<file path="config.mk">
export PLATFORM = ihp-sg13g2
export DESIGN_NAME = rtc_set_core
export DESIGN_NICKNAME = d
export VERILOG_FILES = /design/src/rtl/rtc_pkg.sv /design/src/rtl/key_debounce.sv /design/src/rtl/rtc_set_core.sv
export SDC_FILE = /design/constraint.sdc
export NUM_CORES = 1
export LEC_CHECK = 0
export ABC_AREA = 1
export BUFFER_PORTS_ARGS = -buffer_cell sg13g2_buf_4
export CORE_MARGIN = 24
export CORE_UTILIZATION = 30
export CTS_BUF_LIST = sg13g2_buf_8
export CTS_CLUSTER_DIAMETER = 60
export DETAILED_ROUTE_END_ITERATION = 7
export MAX_ROUTING_LAYER = Metal4
export SLEW_MARGIN = 20
export SYNTH_ARGS = -nofsm -noshare
export SYNTH_HDL_FRONTEND = slang
export SYNTH_SLANG_ARGS = --single-unit
</file>
<file path="constraint.sdc">
create_clock -name Clk -period 2.1 [get_ports Clk]
set_input_delay 0.315 -clock Clk [delete_from_list [all_inputs] [get_ports Clk]]
set_output_delay 0.315 -clock Clk [all_outputs]
set_load 0.01 [all_outputs]
</file>
<file path="src/rtl/rtc_pkg.sv">
// Shared state encoding, field limits and BCD / 12-hour helpers for the RTC core.
package rtc_pkg;

  typedef enum logic [2:0] {
    RUN    = 3'd0,
    SET_H  = 3'd1,
    SET_M  = 3'd2,
    SET_S  = 3'd3,
    SET_AH = 3'd4,
    SET_AM = 3'd5
  } rtc_state_t;

  localparam logic [5:0] HOUR_MAX   = 6'd23;
  localparam logic [5:0] MINSEC_MAX = 6'd59;

  function automatic logic [7:0] bin2bcd(input logic [5:0] v);
    return {4'(v / 6'd10), 4'(v % 6'd10)};
  endfunction

  // Returns {pm, hour12}; hour 0 shows as 12 AM, hour 12 as 12 PM.
  function automatic logic [6:0] to24_12(input logic [5:0] h);
    if (h == 6'd0)       return {1'b0, 6'd12};
    else if (h < 6'd12)  return {1'b0, h};
    else if (h == 6'd12) return {1'b1, 6'd12};
    else                 return {1'b1, h - 6'd12};
  endfunction

  function automatic logic [5:0] wrap_step(input logic [5:0] v, input logic [5:0] vmax,
                                           input logic up);
    if (up) return (v >= vmax) ? 6'd0 : v + 6'd1;
    else    return (v == 6'd0) ? vmax : v - 6'd1;
  endfunction

endpackage

</file>
<file path="src/rtl/key_debounce.sv">
// Debouncer for one active-low raw key: synchronises the input and emits a single-cycle
// press pulse once the key has been stably low for DEB_CNT cycles.
module key_debounce #(
  parameter int DEB_CNT = 1_000_000
) (
  input  logic Clk,
  input  logic Reset_n,
  input  logic key_n,
  output logic press
);

  localparam int CW = (DEB_CNT > 1) ? $clog2(DEB_CNT) : 1;
  localparam logic [CW-1:0] RELOAD = CW'(DEB_CNT - 1);

  logic [1:0]    sync;
  logic          stable;
  logic [CW-1:0] cnt;

  // cnt counts down while the synchronised level differs from the accepted one;
  // any bounce back reloads it, so only an unbroken run is accepted.
  always_ff @(posedge Clk or negedge Reset_n) begin
    if (!Reset_n) begin
      sync   <= 2'b11;
      stable <= 1'b1;
      cnt    <= RELOAD;
      press  <= 1'b0;
    end else begin
      sync  <= {sync[0], key_n};
      press <= 1'b0;
      if (sync[1] == stable) begin
        cnt <= RELOAD;
      end else if (cnt == '0) begin
        stable <= sync[1];
        cnt    <= RELOAD;
        press  <= ~sync[1];
      end else begin
        cnt <= cnt - 1'b1;
      end
    end
  end

endmodule

</file>
<file path="src/rtl/rtc_set_core.sv">
// Timekeeping core: seconds prescaler, HH:MM:SS counters, key-driven set FSM, 12/24 h display
// and blink mask. Defining RTC_ALARM_EN adds alarm set states and drives the Alarm output.
//
// state  | meaning
// RUN    | time advances on prescaler tick, inc/dec ignored
// SET_H  | editing hours, time frozen
// SET_M  | editing minutes, time frozen
// SET_S  | editing seconds, time frozen
// SET_AH | editing alarm hours (RTC_ALARM_EN only)
// SET_AM | editing alarm minutes (RTC_ALARM_EN only)
module rtc_set_core
  import rtc_pkg::*;
#(
  parameter int MCNT_S     = 50_000_000,
  parameter int DEB_CNT    = 1_000_000,
  parameter bit MODE24_RST = 1'b1,
  parameter int BLINK_DIV  = 25_000_000
) (
  input  logic        Clk,
  input  logic        Reset_n,
  input  logic [3:0]  Key,
  output logic [23:0] Disp_bcd,
  output logic [5:0]  Blink,
  output logic        Pm,
  output logic        Set_mode,
  output logic        Alarm
);

  localparam int PW = (MCNT_S > 1) ? $clog2(MCNT_S) : 1;
  localparam logic [PW-1:0] PRESC_TC = PW'(MCNT_S - 1);
  localparam int BW = (BLINK_DIV > 1) ? $clog2(BLINK_DIV) : 1;
  localparam logic [BW-1:0] BLINK_RELOAD = BW'(BLINK_DIV - 1);

  logic [3:0]    press;
  logic          p_mode, p_inc, p_dec, p_tog;
  rtc_state_t    state, state_adv;
  logic [PW-1:0] presc;
  logic [5:0]    hh, mm, ss;
  logic [5:0]    hh_nx, mm_nx, ss_nx;
  logic          mode24;
  logic [BW-1:0] blink_cnt;
  logic          blink_phase;
  logic          tick, adj;
  logic [5:0]    show_h, show_m, show_s, disp_h;
  logic [6:0]    hour12;
  logic          pm_nx;
  logic [5:0]    blink_mask;

  for (genvar i = 0; i < 4; i++) begin : g_deb
    key_debounce #(.DEB_CNT(DEB_CNT)) u_deb (
      .Clk    (Clk),
      .Reset_n(Reset_n),
      .key_n  (Key[i]),
      .press  (press[i])
    );
  end

  assign p_mode = press[3];
  assign p_inc  = press[2];
  assign p_dec  = press[1];
  assign p_tog  = press[0];

  always_comb begin
    tick  = (state == RUN) && (presc == PRESC_TC);
    adj   = (p_inc ^ p_dec) && !p_mode;
    ss_nx = ss;
    mm_nx = mm;
    hh_nx = hh;
    if (tick) begin
      ss_nx = wrap_step(ss, MINSEC_MAX, 1'b1);
      if (ss == MINSEC_MAX) begin
        mm_nx = wrap_step(mm, MINSEC_MAX, 1'b1);
        if (mm == MINSEC_MAX) hh_nx = wrap_step(hh, HOUR_MAX, 1'b1);
      end
    end
    case (state)
      RUN:     state_adv = SET_H;
      SET_H:   state_adv = SET_M;
      SET_M:   state_adv = SET_S;
`ifdef RTC_ALARM_EN
      SET_S:   state_adv = SET_AH;
      SET_AH:  state_adv = SET_AM;
`endif
      default: state_adv = RUN;
    endcase
  end

  // Prescaler is held at 0 outside RUN so the first second after leaving set mode is full.
  always_ff @(posedge Clk or negedge Reset_n) begin
    if (!Reset_n) begin
      state       <= RUN;
      presc       <= '0;
      hh          <= '0;
      mm          <= '0;
      ss          <= '0;
      mode24      <= MODE24_RST;
      blink_cnt   <= BLINK_RELOAD;
      blink_phase <= 1'b0;
    end else begin
      if (p_tog)  mode24 <= ~mode24;
      if (p_mode) state  <= state_adv;
      presc <= (state != RUN || tick) ? '0 : presc + 1'b1;
      hh <= hh_nx;
      mm <= mm_nx;
      ss <= ss_nx;
      if (adj) begin
        case (state)
          SET_H:   hh <= wrap_step(hh, HOUR_MAX, p_inc);
          SET_M:   mm <= wrap_step(mm, MINSEC_MAX, p_inc);
          SET_S:   ss <= wrap_step(ss, MINSEC_MAX, p_inc);
          default: ;
        endcase
      end
      if (p_mode) begin
        blink_cnt   <= BLINK_RELOAD;
        blink_phase <= 1'b0;
      end else if (blink_cnt == '0) begin
        blink_cnt   <= BLINK_RELOAD;
        blink_phase <= ~blink_phase;
      end else begin
        blink_cnt <= blink_cnt - 1'b1;
      end
    end
  end

`ifdef RTC_ALARM_EN
  logic [5:0] al_hh, al_mm, al_cnt;
  logic       al_on;
  logic       any_press;

  assign any_press = |press;

  // Alarm fires on the tick that lands on hh:mm:00 and lasts 60 ticks unless a key cancels it.
  always_ff @(posedge Clk or negedge Reset_n) begin
    if (!Reset_n) begin
      al_hh  <= '0;
      al_mm  <= '0;
      al_cnt <= '0;
      al_on  <= 1'b0;
    end else begin
      if (adj && state == SET_AH) al_hh <= wrap_step(al_hh, HOUR_MAX, p_inc);
      if (adj && state == SET_AM) al_mm <= wrap_step(al_mm, MINSEC_MAX, p_inc);
      if (tick && hh_nx == al_hh && mm_nx == al_mm && ss_nx == 6'd0) begin
        al_on  <= 1'b1;
        al_cnt <= 6'd59;
      end else if (al_on && any_press) begin
        al_on <= 1'b0;
      end else if (al_on && tick) begin
        if (al_cnt == '0) al_on <= 1'b0;
        else              al_cnt <= al_cnt - 1'b1;
      end
    end
  end

  assign Alarm = al_on;
`else
  assign Alarm = 1'b0;
`endif

  always_comb begin
    show_h = hh;
    show_m = mm;
    show_s = ss;
`ifdef RTC_ALARM_EN
    if (state == SET_AH || state == SET_AM) begin
      show_h = al_hh;
      show_m = al_mm;
      show_s = 6'd0;
    end
`endif
    hour12 = to24_12(show_h);
    if (mode24) begin
      disp_h = show_h;
      pm_nx  = 1'b0;
    end else begin
      disp_h = hour12[5:0];
      pm_nx  = hour12[6];
    end
    case (state)
      SET_H, SET_AH: blink_mask = 6'b110000;
      SET_M, SET_AM: blink_mask = 6'b001100;
      SET_S:         blink_mask = 6'b000011;
      default:       blink_mask = 6'b000000;
    endcase
  end

  always_ff @(posedge Clk or negedge Reset_n) begin
    if (!Reset_n) begin
      Disp_bcd <= MODE24_RST ? 24'h000000 : 24'h120000;
      Blink    <= '0;
      Pm       <= 1'b0;
      Set_mode <= 1'b0;
    end else begin
      Disp_bcd <= {bin2bcd(disp_h), bin2bcd(show_m), bin2bcd(show_s)};
      Blink    <= blink_mask & {6{blink_phase}};
      Pm       <= pm_nx;
      Set_mode <= (state != RUN);
    end
  end

endmodule

</file>
==> results_dict.tcl <==
set metrics [dict create \
    status "complete, but fails checks" \
    failed_checks "fanout limit" \
    crit_required_ns 2.29 \
    grt_util_all_layers_pct 5.41 \
    fin_crit_sh_pct 91.7 \
    end_kind "flip-flop" \
    die_area_sq_um 79900 \
    irDropWorstVdd_mv 8.39 \
    clkLatencyLatePin_ns 0.31 \
    chipWidth_microns 283 \
    antenna_cells 0 \
    wl_per_cell_microns 20.0 \
    ys_seq_area_share_pct 57.9 \
    nWellTaps 0 \
    arrival_ns 2.12 \
    wl_mm 23.7 \
    worstSetupPathDepth 18 \
    relSlewSlack_pct 87.2 \
    max_stage_delay_ns 0.20 \
    start_util_pct 30.6 \
    clockBufferDepth 3 \
    whs_ns 0.123 \
    cts_sinks 195 \
    path_buf_inv 1 \
    cp_slowest_cell "dfrbpq_2" \
    r2r-start "g_deb[3].u_deb.cnt[0]" \
    stdcell_count 1184 \
    syn_to_final_growth_pct 14.2 \
    ys_types 31 \
    clock_skew_ns 0.00621 \
    die_h_microns 283 \
    grt_pass1_vias 7015 \
    ys_warn_count 1 \
    hold_start "Key[2]" \
    regArea_sq_um 9560 \
    dr.first_iter.drc_count 274 \
    holdPathStages 2 \
    place_congestion 0.607 \
    leakagePower_nw 2290 \
    max_slew.worst_pin.slew_ns 0.321 \
    grt_overflow_total 0 \
    path_cells "nand2_2 > nor2b_2 > nand2_2 > nor2b_2 > nand2_2 > nor2_2 > nand2_2 > nor3_2 > nand2_2 > nor2_2 > nand2_2 > nor3_2 > nand3_1 > nor2_2 > nand3_1 > nand2_2 > buf_2 > nor2_1" \
    via_per_inst 5.75 \
    drv_cap 0 \
    power_density_nw_per_um2 417 \
    reg2reg_slack_ns 0.17 \
    synth_top_area_share_pct 57.9 \
    num_io_pins 39 \
    synth_top_area_cell "dfrbpq_1" \
    grt_max_degree 17 \
    place.detailed.hpwl_mm 17.3 \
    finalPower_w 0.00786 \
    root_buffer "buf_8" \
    syn_area_sq_um 16500 \
    grt_pass1_wl_mm 39.2 \
    drive_gt1_share_pct 13.9 \
    hp-class "in2reg" \
    postCtsHoldBufs 0 \
    period_minus_slack_ns 1.93 \
    num_rows 61 \
    slew_violations 0 \
    synth_area_leaders "dfrbpq_1, nor2_1, inv_1" \
    cts_made_buffers 49 \
    critical_path_class "reg2reg" \
    nFillCells 3424 \
    num_vias 6810 \
    cts_tree "built" \
    crit_top_cell "nand2_2" \
    path_clk_slew_ns 0.03 \
    htree_num_levels 5 \
    r2r_cells 18 \
    multiInputGateArea_sq_um 6050 \
    drv_fanout 1 \
    postSynthCellCount 1012 \
    antenna_found_initial 0 \
    portBuffers 34 \
    hold_viol_final 0 \
    coreArea_sq_um 54000 \
    setup_viol 0 \
    startpoint_type "flip-flop" \
    avgSynthCellArea_sq_um 16.3 \
    drt_first_pass_iters 6 \
    r2r-end "g_deb[3].u_deb.cnt[15]" \
    hold_end "g_deb[2].u_deb.sync[0]" \
    drt_drc_violations_left 0 \
    final_antenna_net_count 0 \
    fin_nets 1189 \
    cp_max_fo 8 \
    path_delay_family "simple AND/OR/NAND/NOR gates" \
    max_freq_mhz 519 \
    ys_ff_latch 195 \
    placed_cells 1099 \
]
==> synthesized netlist by cell type, drive strengths merged <==
| cell | n |
|---|---|
| tielo | 1 |
| nor2 | 194 |
| a221oi | 9 |
| or2 | 2 |
| nor2b | 26 |
| nor4 | 5 |
| inv | 144 |
| xnor2 | 23 |
| nand4 | 10 |
| dfrbpq | 195 |
| nand3b | 2 |
| o21ai | 36 |
| a21oi | 42 |
| a21o | 7 |
| nand2 | 126 |
| nand3 | 32 |
| nor3 | 96 |
| xor2 | 23 |
| a22oi | 7 |
| and3 | 3 |
| and2 | 2 |
| nand2b | 9 |
| buf | 18 |
==> area by class of cell <==
class                           instances  area share [%]
Sequential cell                       195            50.7
Multi-Input combinational cell        654            32.1
Timing Repair Buffer                  135            6.66
Clock buffer                           49            6.13
Inverter                              144            4.19
Tie cell                                4           0.154
Clock inverter                          3          0.0866
==> power breakdown <==
part           internal [W]  switching (W)
combinational     0.0000300      0.0000745
sequential          0.00503     0.00000842
clock               0.00171        0.00100
==> worst register-to-register path: cells and delay by family, from the launching register on <==
family,cells,stage delay (ns)
flip-flops,1,0.20
AND/OR/NAND/NOR,17,1.49
buffers and inverters,1,0.13
==> cell families after synthesis <==
logic type	synth area share [%]
and+or+nand+nor	26.3
DFF	57.9
buffers and inverters	5.63
AOI/OAI and AO/OA	6.08
xor gates and xnor gates	4.04
other	0.0440
==> worst max-delay path by stage <==
stage	end	slack [ns]	start
after floorplan	g_deb[0].u_deb.cnt[15]	0.32	g_deb[0].u_deb.cnt[0]
after global placement	g_deb[3].u_deb.cnt[11]	0.16	g_deb[3].u_deb.cnt[0]
after detailed placement	g_deb[2].u_deb.cnt[8]	0.11	g_deb[2].u_deb.cnt[0]
after CTS	g_deb[2].u_deb.cnt[8]	0.1	g_deb[2].u_deb.cnt[0]
after global routing	g_deb[2].u_deb.press	-0.03	g_deb[2].u_deb.cnt[0]
final	g_deb[3].u_deb.cnt[15]	0.17	g_deb[3].u_deb.cnt[0]
==> layout by cell type (no fill, tap or decap), drive strengths merged <==
| cell type | instances |
|---|---|
| a21o | 7 |
| a21oi | 42 |
| a221oi | 9 |
| a22oi | 7 |
| and2 | 2 |
| and3 | 3 |
| buf | 184 |
| dfrbpq | 195 |
| inv | 147 |
| nand2 | 126 |
| nand2b | 9 |
| nand3 | 32 |
| nand3b | 2 |
| nand4 | 10 |
| nor2 | 194 |
| nor2b | 26 |
| nor3 | 96 |
| nor4 | 5 |
| o21ai | 36 |
| or2 | 2 |
| tielo | 4 |
| xnor2 | 23 |
| xor2 | 23 |
==> metrics by stage <==
stage                     utilization [%]  area, sq um  TNS (ns)  setup WS (ns)
final                                34.9        18800         0          0.174
after global routing                 34.9        18800    -0.145        -0.0331
after CTS                            34.4        18600         0         0.0990
after detailed placement             32.2        17400         0          0.109
after global placement               32.2        17400         0          0.162
after floorplan                         -        16500         0          0.316
==> flip-flops by register name, summed over array words and instances (netlist names) <==
name	flops
presc	26
Blink	3
blink_cnt	25
g_deb.u_deb.sync	8
Set_mode	1
Pm	1
Disp_bcd	21
show_s	6
state	2
hh	6
g_deb.u_deb.press	4
mm	6
g_deb.u_deb.stable	4
g_deb.u_deb.cnt	80
blink_phase	1
mode24	1
==> per-layer routing <==
metal | vias to the layer above | wire (microns) | global-route usage (%)
Metal1 | 3739 | - | -
Metal2 | 2984 | 12800 | 9.60
Metal3 | 87 | 10500 | 6.34
Metal4 | 0 | 426 | 0.0532
Metal5 | - | 0 | -
==> repair_timing <==
item	4_1_cts	5_1_grt
endpoints found under the setup margin	0	47
gates resized for setup	0	15
setup buffers	0	33
Power figures use the tool's default switching activity.
